**src/rtl/apb_uart_pkg.sv**
```systemverilog
// Shared APB UART types: register views, TX sequencer state encoding and the frame parity helper.
package apb_uart_pkg;

   localparam int unsigned DATA_BITS     = 8;
   localparam logic [2:0]  LAST_DATA_IDX = 3'(DATA_BITS - 1);

   typedef struct packed {
      logic extra_stop;
      logic parity_type;
      logic parity_en;
   } uart_cfg_t;

   typedef struct packed {
      logic clk_en;
   } uart_ctrl_t;

   typedef enum logic [2:0] {
      IDLE   = 3'd0,
      START  = 3'd1,
      DATA   = 3'd2,
      PARITY = 3'd3,
      STOP   = 3'd4
   } uart_tx_state_e;

   // Even parity is the XOR of the data bits; odd parity is its inverse.
   function automatic logic frame_parity(input logic [7:0] data, input logic odd);
      return (^data) ^ odd;
   endfunction

endpackage

```
**src/rtl/uart_baud_counter.sv**
```systemverilog
// Bit-period counter for the UART transmitter: counts 0..div_i and flags the last cycle of each bit,
// plus a one-cycle lookahead of that flag so downstream strobes can be registered.
module uart_baud_counter #(
   parameter int unsigned DIV_WIDTH = 32
) (
   input  logic                 clk_i,
   input  logic                 rst_i,
   input  logic                 clear_i,
   input  logic [DIV_WIDTH-1:0] div_i,
   output logic                 bit_end_o,
   output logic                 bit_end_next_o
);

   logic [DIV_WIDTH-1:0] cnt_r;
   logic [DIV_WIDTH-1:0] cnt_next_s;

   // Comparing against div_i itself keeps an all-ones divider from wrapping the counter.
   assign bit_end_o = (cnt_r == div_i);

   // Next count: restart on clear or at the end of a bit, otherwise advance.
   always_comb begin
      cnt_next_s = {DIV_WIDTH{1'b0}};
      if (clear_i || bit_end_o) begin
         cnt_next_s = {DIV_WIDTH{1'b0}};
      end else begin
         cnt_next_s = cnt_r + DIV_WIDTH'(1);
      end
   end

   assign bit_end_next_o = (cnt_next_s == div_i);

   // Bit-period counter register.
   always_ff @(posedge clk_i) begin
      if (rst_i) begin
         cnt_r <= {DIV_WIDTH{1'b0}};
      end else begin
         cnt_r <= cnt_next_s;
      end
   end

endmodule

```
**src/rtl/uart_tx_sequencer.sv**
```systemverilog
// APB UART transmit sequencer: pops TX FIFO bytes and serialises start, data, parity and stop bits.
// Defining UART_TX_BREAK_EN adds a break_i input that holds the idle line low.
module uart_tx_sequencer
   import apb_uart_pkg::*;
#(
   parameter int unsigned DIV_WIDTH = 32
) (
   input  logic                 clk_i,
   input  logic                 rst_i,
   input  logic                 clk_en_i,
`ifdef UART_TX_BREAK_EN
   input  logic                 break_i,
`endif
   input  logic [DIV_WIDTH-1:0] clk_div_i,
   input  logic                 parity_en_i,
   input  logic                 parity_type_i,
   input  logic                 extra_stop_i,
   input  logic [7:0]           fifo_data_i,
   input  logic                 fifo_valid_i,
   output logic                 fifo_ready_o,
   output logic                 tx_o,
   output logic                 busy_o,
   output logic                 frame_done_o
);

   uart_tx_state_e       state_r;
   uart_tx_state_e       state_next_s;
   logic [2:0]           bit_idx_r;
   logic [2:0]           bit_idx_next_s;
   logic                 stop_idx_r;
   logic                 stop_idx_next_s;
   logic [7:0]           data_r;
   uart_cfg_t            cfg_r;
   logic [DIV_WIDTH-1:0] div_r;
   logic                 tx_r;
   logic                 busy_r;
   logic                 frame_done_r;
   logic                 tx_next_s;
   logic                 busy_next_s;
   logic                 frame_done_next_s;
   logic                 bit_end_s;
   logic                 bit_end_next_s;
   logic                 clear_s;
   logic                 frame_last_s;
   logic                 fifo_ready_s;
   logic                 pop_s;
   logic                 line_break_s;
   logic                 idle_level_s;

`ifdef UART_TX_BREAK_EN
   logic break_r;

   // Previous-cycle break request, so popping resumes one cycle after release.
   always_ff @(posedge clk_i) begin
      if (rst_i) begin
         break_r <= 1'b0;
      end else begin
         break_r <= break_i;
      end
   end

   assign line_break_s = break_i | break_r;
   assign idle_level_s = ~break_i;
`else
   assign line_break_s = 1'b0;
   assign idle_level_s = 1'b1;
`endif

   // Last cycle of the final stop bit: the only mid-frame point where a new byte may be taken.
   assign frame_last_s = (state_r == STOP) && (stop_idx_r == cfg_r.extra_stop) && bit_end_s;
   assign fifo_ready_s = !rst_i && clk_en_i && !line_break_s && ((state_r == IDLE) || frame_last_s);
   assign pop_s        = fifo_valid_i && fifo_ready_s;
   assign clear_s      = (state_r == IDLE) || pop_s;

   uart_baud_counter #(
      .DIV_WIDTH (DIV_WIDTH)
   ) u_baud (
      .clk_i          (clk_i),
      .rst_i          (rst_i),
      .clear_i        (clear_s),
      .div_i          (div_r),
      .bit_end_o      (bit_end_s),
      .bit_end_next_o (bit_end_next_s)
   );

   // Next-state logic, plus the values the registered outputs take in that next state.
   always_comb begin
      state_next_s      = state_r;
      bit_idx_next_s    = bit_idx_r;
      stop_idx_next_s   = stop_idx_r;
      tx_next_s         = 1'b1;
      busy_next_s       = 1'b0;
      frame_done_next_s = 1'b0;
      case (state_r)
         IDLE: begin
            if (pop_s) begin
               state_next_s = START;
            end else begin
               state_next_s = IDLE;
            end
         end
         START: begin
            if (bit_end_s) begin
               state_next_s   = DATA;
               bit_idx_next_s = 3'd0;
            end else begin
               state_next_s = START;
            end
         end
         DATA: begin
            if (bit_end_s && (bit_idx_r == LAST_DATA_IDX)) begin
               stop_idx_next_s = 1'b0;
               if (cfg_r.parity_en) begin
                  state_next_s = PARITY;
               end else begin
                  state_next_s = STOP;
               end
            end else if (bit_end_s) begin
               bit_idx_next_s = bit_idx_r + 3'd1;
            end else begin
               state_next_s = DATA;
            end
         end
         PARITY: begin
            if (bit_end_s) begin
               state_next_s    = STOP;
               stop_idx_next_s = 1'b0;
            end else begin
               state_next_s = PARITY;
            end
         end
         STOP: begin
            if (frame_last_s && pop_s) begin
               state_next_s = START;
            end else if (frame_last_s) begin
               state_next_s = IDLE;
            end else if (bit_end_s) begin
               stop_idx_next_s = 1'b1;
            end else begin
               state_next_s = STOP;
            end
         end
         default: begin
            state_next_s = IDLE;
         end
      endcase

      case (state_next_s)
         IDLE:    tx_next_s = idle_level_s;
         START:   tx_next_s = 1'b0;
         DATA:    tx_next_s = data_r[bit_idx_next_s];
         PARITY:  tx_next_s = frame_parity(data_r, cfg_r.parity_type);
         STOP:    tx_next_s = 1'b1;
         default: tx_next_s = 1'b1;
      endcase

      busy_next_s       = (state_next_s != IDLE);
      frame_done_next_s = (state_next_s == STOP) && (stop_idx_next_s == cfg_r.extra_stop)
                          && bit_end_next_s;
   end

   // State register and registered line outputs.
   always_ff @(posedge clk_i) begin
      if (rst_i) begin
         state_r      <= IDLE;
         bit_idx_r    <= 3'd0;
         stop_idx_r   <= 1'b0;
         tx_r         <= 1'b1;
         busy_r       <= 1'b0;
         frame_done_r <= 1'b0;
      end else begin
         state_r      <= state_next_s;
         bit_idx_r    <= bit_idx_next_s;
         stop_idx_r   <= stop_idx_next_s;
         tx_r         <= tx_next_s;
         busy_r       <= busy_next_s;
         frame_done_r <= frame_done_next_s;
      end
   end

   // Frame registers: snapshot of byte and configuration taken at the pop, so mid-frame writes wait.
   always_ff @(posedge clk_i) begin
      if (rst_i) begin
         data_r <= 8'h00;
         cfg_r  <= uart_cfg_t'(3'b000);
         div_r  <= {DIV_WIDTH{1'b0}};
      end else if (pop_s) begin
         data_r            <= fifo_data_i;
         cfg_r.parity_en   <= parity_en_i;
         cfg_r.parity_type <= parity_type_i;
         cfg_r.extra_stop  <= extra_stop_i;
         div_r             <= clk_div_i;
      end
   end

   assign fifo_ready_o = fifo_ready_s;
   assign tx_o         = tx_r;
   assign busy_o       = busy_r;
   assign frame_done_o = frame_done_r;

endmodule
```
**config.mk**
```make
export PLATFORM = asap7
export DESIGN_NAME = uart_tx_sequencer
export DESIGN_NICKNAME = d
export VERILOG_FILES = /design/src/rtl/apb_uart_pkg.sv /design/src/rtl/uart_baud_counter.sv /design/src/rtl/uart_tx_sequencer.sv
export SDC_FILE = /design/constraint.sdc
export NUM_CORES = 1
export LEC_CHECK = 0
export BUFFER_PORTS_ARGS = -buffer_cell BUFx2_ASAP7_75t_R
export CAP_MARGIN = 20
export CORE_ASPECT_RATIO = 1.1
export CORE_MARGIN = 3
export CORE_UTILIZATION = 40
export CORNER = TC
export DETAILED_ROUTE_END_ITERATION = 16
export PLACE_DENSITY_LB_ADDON = 0.3
export SYNTH_ARGS = -nofsm -noshare
export SYNTH_HDL_FRONTEND = slang
export SYNTH_SLANG_ARGS = --single-unit
```
**constraint.sdc**
```tcl
# times in ps, capacitances in fF
create_clock -name clk_i -period 1040 [get_ports clk_i]
set_input_delay 156 -clock clk_i [delete_from_list [all_inputs] [get_ports clk_i]]
set_output_delay 156 -clock clk_i [all_outputs]
set_load 1 [all_outputs]
```
Yosys cells after proc, flatten, opt, wreduce, memory -nomap -nowiden --
Cells that the tools add are included.
Operators by class: add/subtract/negate cells 2, magnitude comparators 1, eq/ne operators 13, muxes and demuxes 24, bitwise gates (word level) 1, reductions and logical operators 16
Operator list (number):
- $eq A32 B32 Y1 | 2
- $add A32 B1 Y32 const B | 1
- $mux W32 | 1
- $mux W3 | 10
- $pmux W3 S5 | 1
- $eq A3 B2 Y1 const B | 4
- $eq A3 B3 Y1 const B | 3
- $logic_and A1 B1 Y1 | 9
- $reduce_xor A8 Y1 | 1
- $mux W1 | 7
- $eq A3 B1 Y1 const B | 2
- $pmux W1 S3 | 2
- $pmux W3 S2 | 1
- $lt A3 B4 Y1 const B | 1
- $add A3 B1 Y3 const B | 1
- $bmux W1 S3 | 1
- $logic_not A3 Y1 | 1
- $logic_or A1 B1 Y1 | 3
- $reduce_bool A3 Y1 | 1
- $eq A1 B1 Y1 | 2
- $mux W2 | 1
- $logic_not A1 Y1 | 1
- $xor A1 B1 Y1 | 1
Storage, ports and cells: register bits after elaboration 85, input bits 47, output and inout bits 4, logic and storage cells 69

Depth between registers and ports, before layout --
Gate-level depths: netlist of run 1.
word-level depth 12, gate-level depth with buffers 12, depth with buffers taken out 9

By module --
A second synthesis of run 1 with hierarchy kept.
Unflattened totals: cell total of the unflattened synthesis 644, area, all modules 84.054 µm²
Modules (own cells, without submodules):
- uart_baud_counter | times used 1, cells an instance 351, area each 45.417 µm², seq. area each 9.331 µm²
- uart_tx_sequencer | times used 1, cells an instance 293, area each 38.637 µm², seq. area each 15.455 µm²

Worst setup path after synthesis of run 1 --
Ideal clock, no wire load.
path type reg2reg, from register u_baud.cnt_r[17], to register frame_done_r, in the netlist frame_done_o, setup time 20.5 ps, arrival 426.2 ps, required time 1019.5 ps, slack 593.2 ps, cell stages (with the launch flop) 11, path buffers 1, period minus slack after synthesis 446.8 ps, cells stage by stage DFFHQNx1 XOR2x2 OR4x1 OR4x1 OA33x2 BUFx3 OA211x2 XOR2x2 AND5x1 AND5x1 AND4x1
On the way: cells in the longest elaborated chain, start to end 11, elaborated cells between the ends (all ways) 31, classes of those cells add/sub: 1; eq/ne: 4; mux: 16; reduce/logical: 10
Ends and longest elaborated chain:
- from (decl) | line uart_baud_counter.sv:14 | logic [DIV_WIDTH-1:0] cnt_r;
- from (signal assigned) | line uart_baud_counter.sv:35 | cnt_r <= {DIV_WIDTH{1'b0}};
- from (signal assigned) | line uart_baud_counter.sv:37 | cnt_r <= cnt_next_s;
- branches (longest 10 deep; another with $add A32 B1 Y32)
- $logic_and A1 B1 Y1 * | line uart_tx_sequencer.sv:159 | && bit_end_next_s;
- to (signal assigned) | line uart_tx_sequencer.sv:177 | frame_done_r <= frame_done_next_s;
- to (decl) | line uart_tx_sequencer.sv:37 | logic frame_done_r;
Mark *: on every way between the ends. A chain may end at the register's enable or synchronous reset.

Worst setup path after layout of run 1 --
from register u_baud.cnt_r[1], to register div_r[16]
On the way: cells in the longest elaborated chain, start to end 5
Ends and longest elaborated chain:
- $eq A32 B32 Y1 | line uart_baud_counter.sv:18 | assign bit_end_o = (cnt_r == div_i);
- $logic_and A1 B1 Y1 | line uart_tx_sequencer.sv:70 | assign frame_last_s = (state_r == STOP) && (stop_idx_r == cfg_r.extra_stop) && bit_end_s;
- $logic_or A1 B1 Y1 | line uart_tx_sequencer.sv:71 | assign fifo_ready_s = !rst_i && clk_en_i && !line_break_s && ((state_r == IDLE) || frame_last_s);
- $logic_and A1 B1 Y1 | line uart_tx_sequencer.sv:71
- $logic_and A1 B1 Y1 | line uart_tx_sequencer.sv:72 | assign pop_s = fifo_valid_i && fifo_ready_s;
- to (signal assigned) | line uart_tx_sequencer.sv:186 | div_r <= {DIV_WIDTH{1'b0}};
- to (signal assigned) | line uart_tx_sequencer.sv:192 | div_r <= clk_div_i;
- to (decl) | line uart_tx_sequencer.sv:34 | logic [DIV_WIDTH-1:0] div_r;
No other way between the ends.

==> summary.md, run 1 <==
| Metric | Value |
|---|---|
| Final cell count without fillers | 700 |
| Yosys reg bits | 85 |
| Top area cells in the synthesized netlist | DFFHQNx1 32%, XNOR2x2 14%, OA211x2 7.7%, NAND2x1 7.6%, XOR2x2 7.3% |
| Crit path max-delay family | simple AND/OR/NAND/NOR gates |
| Critical Path AT | 692 ps |
| Crit path kind | register to register |
| Hold/Removal Path Class | register to register |
| Drt wl/cell | 2.25 um |
| Slew margin rel. | 0.293 |
| RSZ-0062 raised after global routing | no |
| Starting density of the core | 0.409 |
| Final worst setup slack | 401 ps |
| Die W | 19.2 um |
| Routed Antenna Nets | 0 |
| CP Capture Type | register |
| Fin crit period | 639 ps |
| Status | finished, final reports clean |
| P_leak | 76.6 nW |
| Clock sinks | 85 |
| CP Launch Type | register |
| Num CTS Buffers | 9 |
| First-pass GRT wire length | 2460 um |
| Post-Syn Nets | 612 |
| Worst path required time | 1093 ps |
| Latest clock arrival within the worst-skew pair | 67 ps |
| WP depth | 9 |
| Vias in the first global route | 4718 |
| GRT Total Usage | 0.0485 |
| Routed WL | 1570 um |
| Critical Path Fanout Max | 60 |
| Slew Limit Fails | 0 |
| H-Tree Depth | 3 |
| Worst-path clk slew | 28 ps |
| Vias per Instance | 7.12 |
| Placed Cells | 684 |
| Slowest cell on the critical path | OR4x1 |
| Worst vdd ir | 0.782 mV |
| Final worst-path cycle share | 0.614 |
| I/O pins | 51 |
| Final setup viols | 0 |
| Fmax | 1570 MHz |
| Worst path max stage delay | 117 ps |
| Synth Cell Area | 77.2 um^2 |
| Most used cell, CP | OR4x1 |
| Pwr/cell area | 2650 nW/um^2 |
| Core Area | 189 um^2 |
| CTS tree | done |
| Post-synth top area cell | DFFHQNx1 |
| Diodes inserted | 0 |
| DRC violations left | 0 |
| Port Buffers | 50 |
| Multi-input combinational cell area | 48.1 um^2 |
| Synth warn | 1 |
| Die Area | 396 um^2 |
| Place WS | 416 ps |
| Layout cell share with drive strength beyond 1 | 0.451 |
| Routed via count | 4982 |
| Longest Clk Path Bufs | 2 |
| Mean post-synth cell area | 0.137 um^2 |
| Gpl congestion | 0.580 |
| Setup TNS | 0 ps |
| Clk root buf | BUFx4 |
| DRT iter0 DRCs | 180 |
| Area Growth Syn to Fin | 8.25% |
| Worst hold stages | 1 |
| CTS Hold Bufs | 0 |
| Max-Cap Viols | 0 |
| # nets final | 636 |
| Fin. Hold Viols | 0 |
| R2R cell count | 9 |
| Post-synth top area share | 0.321 |
| First-pass DRT Iterations | 4 |
| Hpwl dp | 1190 um |
| Synth cell types | 33 |
| Post-CTS Setup Inserts | 0 |
| Fill count | 935 |
| Worst path cell trace | XOR2x2, OR4x1, OR4x1, OR3x1, OA22x2, OR4x1, BUFx3, NAND2x1, OA211x2 |
| CP bufs+invs | 1 |
| Worst-Margin Slew | 226 ps |
| Clock skew | 5.44 ps |
| Sequential Area | 24.8 um^2 |
| Seq/Total Area, Yosys | 0.321 |
| CTS-repair resized insts | 0 |
| R2r setup slk | 401 ps |
| Largest net degree at the start of global routing | 67 |
| Grt ovf | 0 |
| Rows | 53 |
| Gate count after technology mapping | 565 |
| Height of the die | 20.6 um |
-- final cells by class --
type                            count  area share
Tap cell                          106      0.0370
Clock buffer                       13      0.0263
Inverter                           26      0.0138
Timing Repair Buffer               51      0.0447
Clock inverter                      3     0.00611
Sequential cell                    85       0.297
Multi-Input combinational cell    416       0.575
-- kinds of logic after synthesis --
| group | synth area share |
|---|---|
| flip-flops | 0.321 |
| AO/OA/AOI/OAI | 0.146 |
| buffers and inverters | 0.0559 |
| XOR/XNOR | 0.214 |
| AND/OR/NAND/NOR | 0.263 |
-- flip-flops by register name (all words and copies together), names as in the netlist --
register,cells
bit_idx_r,3
frame_done_o,1
tx_o,1
div_r,32
cfg_r,3
data_r,8
state_r,3
u_baud.cnt_r,32
stop_idx_r,1
busy_o,1
-- through the flow --
stage	total power [W]	utilization	hold WS [ps]	area (um^2)
global route	0.000228	0.443	75.1	83.6
floorplan	0.000139	-	69.5	77.2
detailed placement	0.000145	0.429	72.3	80.8
finish	0.000222	0.443	72.8	83.6
global placement	0.000144	0.429	71.7	80.8
CTS	0.000223	0.443	72.4	83.6
-- worst reg2reg max path, stage by stage (launching register included) --
cell	delay, ps
DFFHQNx1	82
XOR2x2	41
OR4x1	37
OR4x1	46
OR3x1	59
OA22x2	43
OR4x1	117
BUFx3	84
NAND2x1	83
OA211x2	32
-- cell usage in the layout, fill, tap and decap left out, drive strengths merged, types with 4 or more instances in the layout --
cell type,netlist,routed
OR4,21,21
OA211,51,51
OA21,9,9
AND2,21,21
AO21,5,5
BUF,38,64
XNOR2,68,68
INV,26,28
AND4,20,20
AND3,25,25
OAI21,11,11
AO32,4,4
XOR2,35,35
DFFHQN,85,85
OR3,26,26
NAND2,67,67
OR2,7,7
NOR2,23,23
-- path summary, 6_finish.rpt --
check / startpoint / to
setup / recovery: u_baud.cnt_r[1]$_SDFF_PP0_ / div_r[16]$_SDFFE_PP0P_
hold / removal: stop_idx_r$_SDFF_PP0_ / stop_idx_r$_SDFF_PP0_
setup reg to reg: u_baud.cnt_r[1]$_SDFF_PP0_ / div_r[16]$_SDFFE_PP0P_
hold reg to reg: stop_idx_r$_SDFF_PP0_ / stop_idx_r$_SDFF_PP0_
-- layer usage --
layer  global-route usage  wire (um)  up-vias
M3                 0.0952        777      178
M2                  0.101        603     2744
M4                 0.0172        103       56
M5                 0.0228         88        0
M1                      -          -     2004
M7                      0          0        -
M6                      0          0        0
-- where the power goes --
part	switching (W)	internal [W]	total [W]	leakage [nW]
Combinational	0.0000147	0.0000208	0.0000355	54.3
Sequential	0.00000461	0.000100	0.000105	18.8
Clock	0.0000369	0.0000445	0.0000814	3.49
-- cell usage after synthesis --
cell type / number
DFFHQNx1: 85
XNOR2x2: 68
NAND2x1: 67
OA211x2: 51
XOR2x2: 35
BUFx2: 26
INVx1: 26
AND3x1: 25
OR3x1: 25
NOR2x1: 22
AND2x2: 21
OR4x1: 21
AND4x1: 20
OAI21x1: 11
OA21x2: 9
BUFx3: 8
OR2x2: 7
AO21x1: 5
AO32x1: 4
BUFx6f: 4
AOI211x1: 3
AOI21x1: 3
NOR3x1: 3
OA31x2: 3
OR5x1: 3
AND5x1: 2
OA33x2: 2
AO22x1: 1
AO33x2: 1
NAND3x1: 1
NOR2x2: 1
OA22x2: 1
OR3x2: 1
Note: power is estimated with default switching activity, not from simulation.
==> run 2, diff against run 1 <==
Clock period 1040 ps to 590 ps, I/O delays scaled along.
==> summary.md, run 2 (same netlist as run 1, synthesis figures left out) <==
| Metric | Value |
|---|---|
| H-Tree Depth | 3 |
| CTS-repair resized insts | 0 |
| Rows | 53 |
| Clk root buf | BUFx4 |
| Fill count | 918 |
| Sw power | 0.0000926 W |
| Place WS | 94.6 ps |
| Slew margin rel. | 0.323 |
| Grt ovf | 0 |
| Final worst setup slack | 61.8 ps |
| Worst hold stages | 2 |
| Critical Path AT | 580 ps |
| Worst path cell trace | XOR2x2, OR4x1, OR4x1, OR3x1, OA22x2, OR4x1, BUFx10, NAND2x1, OA211x2 |
| Crit path max-delay family | simple AND/OR/NAND/NOR gates |
| Hpwl dp | 1230 um |
| Post-CTS Setup Inserts | 0 |
| Max layer used | M5 |
| DRT iter0 DRCs | 238 |
| Switching share of power | 0.254 |
| Status | finished, final reports clean |
| CTS tree | done |
| First-pass GRT wire length | 2500 um |
| Seq pwr share | 0.506 |
| R2R cell count | 9 |
| Worst-path clk slew | 27 ps |
| Fmax | 1890 MHz |
| First-pass DRT Iterations | 4 |
| CP Launch Type | register |
| Fin crit period | 528 ps |
| Port Buffers | 50 |
| Max-Cap Viols | 0 |
| Num CTS Buffers | 9 |
| Worst path max stage delay | 82 ps |
| Largest net degree at the start of global routing | 67 |
| Slowest cell on the critical path | DFFHQNx1 |
| Die Area | 396 um^2 |
| P_leak | 76.4 nW |
| Layout cell share with drive strength beyond 1 | 0.452 |
| Height of the die | 20.6 um |
| Vias per Instance | 7.15 |
| Crit path kind | register to register |
| Commonest non-fill, non-tap cells in the layout | 85 x DFFHQNx1, 68 x XNOR2x2, 67 x NAND2x1, 51 x OA211x2, 51 x BUFx2 |
| Setup TNS | 0 ps |
| I/O pins | 51 |
| Fin. Hold Viols | 0 |
| GRT Total Usage | 0.0492 |
| Diodes inserted | 0 |
| M4 WL | 109 um |
| DRC violations left | 0 |
| Clock skew | 5.30 ps |
| Area Growth Syn to Fin | 7.67% |
| Clock sinks | 85 |
| Routed via count | 5009 |
| CP bufs+invs | 1 |
| Latest clock arrival within the worst-skew pair | 66 ps |
| CP Capture Type | register |
| Final worst-path cycle share | 0.895 |
| # nets final | 638 |
| Routed WL | 1610 um |
| Commonest non-fill, non-tap cell in the layout | DFFHQNx1 |
| Sequential Area | 24.8 um^2 |
| Worst vdd ir | 1.30 mV |
| Hold/Removal Path Class | input port to register |
| Gate power share | 0.174 |
| Fin util | 0.441 |
| Clock share of power | 0.319 |
| Routed Antenna Nets | 0 |
| RSZ-0062 raised after global routing | no |
| Die W | 19.2 um |
| Final setup viols | 0 |
| Gpl congestion | 0.591 |
| Drt wl/cell | 2.30 um |
| Most used cell, CP | OR4x1 |
| WP depth | 9 |
| Wl on M2 | 610 um |
| DR WL M3 | 808 um |
| Largest regs | div_r (32), u_baud.cnt_r (32), data_r (8) |
| Longest Clk Path Bufs | 2 |
| Starting density of the core | 0.409 |
| Placed Cells | 686 |
| CTS Hold Bufs | 0 |
| Critical Path Fanout Max | 66 |
| Slew Limit Fails | 0 |
| Int Pwr | 0.000272 W |
| Vias in the first global route | 4822 |
| Worst-Margin Slew | 217 ps |
| Core Area | 189 um^2 |
| Worst path required time | 642 ps |
| Multi-input combinational cell area | 48.1 um^2 |
| Final cell count without fillers | 701 |
| Pwr/cell area | 4390 nW/um^2 |
==> run 2: changes by cell type in the layout (fill, tap and decap cells not counted) <==
cell          change
BUFx10            +3
BUFx24            -2
BUFx2             +1
BUFx6f            +1
CKINVDCx5p33      -1
INVx3             -1
INVx5             +1
INVx6             -1
==> run 2: area by class of cell <==
type	instances	area share
multi-input combinational	416	0.579
clock buffer	14	0.0218
timing repair buffer	53	0.0491
tap	106	0.0372
inverter	26	0.0139
clock inverter	1	0.00123
sequential	85	0.298
==> run 2: worst reg2reg max path, stage by stage (launching register included) <==
cell and delay [ps]:
DFFHQNx1 82, XOR2x2 42, OR4x1 37, OR4x1 47, OR3x1 60, OA22x2 45
OR4x1 50, BUFx10 36, NAND2x1 85, OA211x2 32
==> run 2: routing by layer <==
layer  vias up  track usage
M3         210        0.101
M6           0            0
M5           0       0.0228
M4          56       0.0138
M2        2736        0.101
M7           -            0
M1        2007            -
==> run 2: per-stage QoR <==
step	power [W]	hold WS, ps	instance area (um^2)
after floorplan	0.000245	69.5	77.2
after global routing	0.000375	45.8	83.1
final	0.000365	50.6	83.1
after detailed placement	0.000255	72.3	81.2
after global placement	0.000255	71.9	81.2
after CTS	0.000367	47.9	83.1
==> run 2: worst paths after layout <==
kind                            slack [ps]                     end                       start
worst max register to register          62  div_r[11]$_SDFFE_PP0P_  u_baud.cnt_r[1]$_SDFF_PP0_
worst min register to register          72   stop_idx_r$_SDFF_PP0_       stop_idx_r$_SDFF_PP0_
worst max-delay path                    62  div_r[11]$_SDFFE_PP0P_  u_baud.cnt_r[1]$_SDFF_PP0_
worst min-delay path                    51   div_r[3]$_SDFFE_PP0P_                clk_div_i[3]
==> run 2: power by group through the flow <==
stage / clock [W] / sequential, W / combinational (W)
detailed placement: 0 / 0.000192 / 0.0000632
global placement: 0 / 0.000192 / 0.0000630
CTS: 0.000119 / 0.000185 / 0.0000636
floorplan: 0 / 0.000190 / 0.0000550
global route: 0.000124 / 0.000185 / 0.0000663
finish: 0.000117 / 0.000185 / 0.0000636
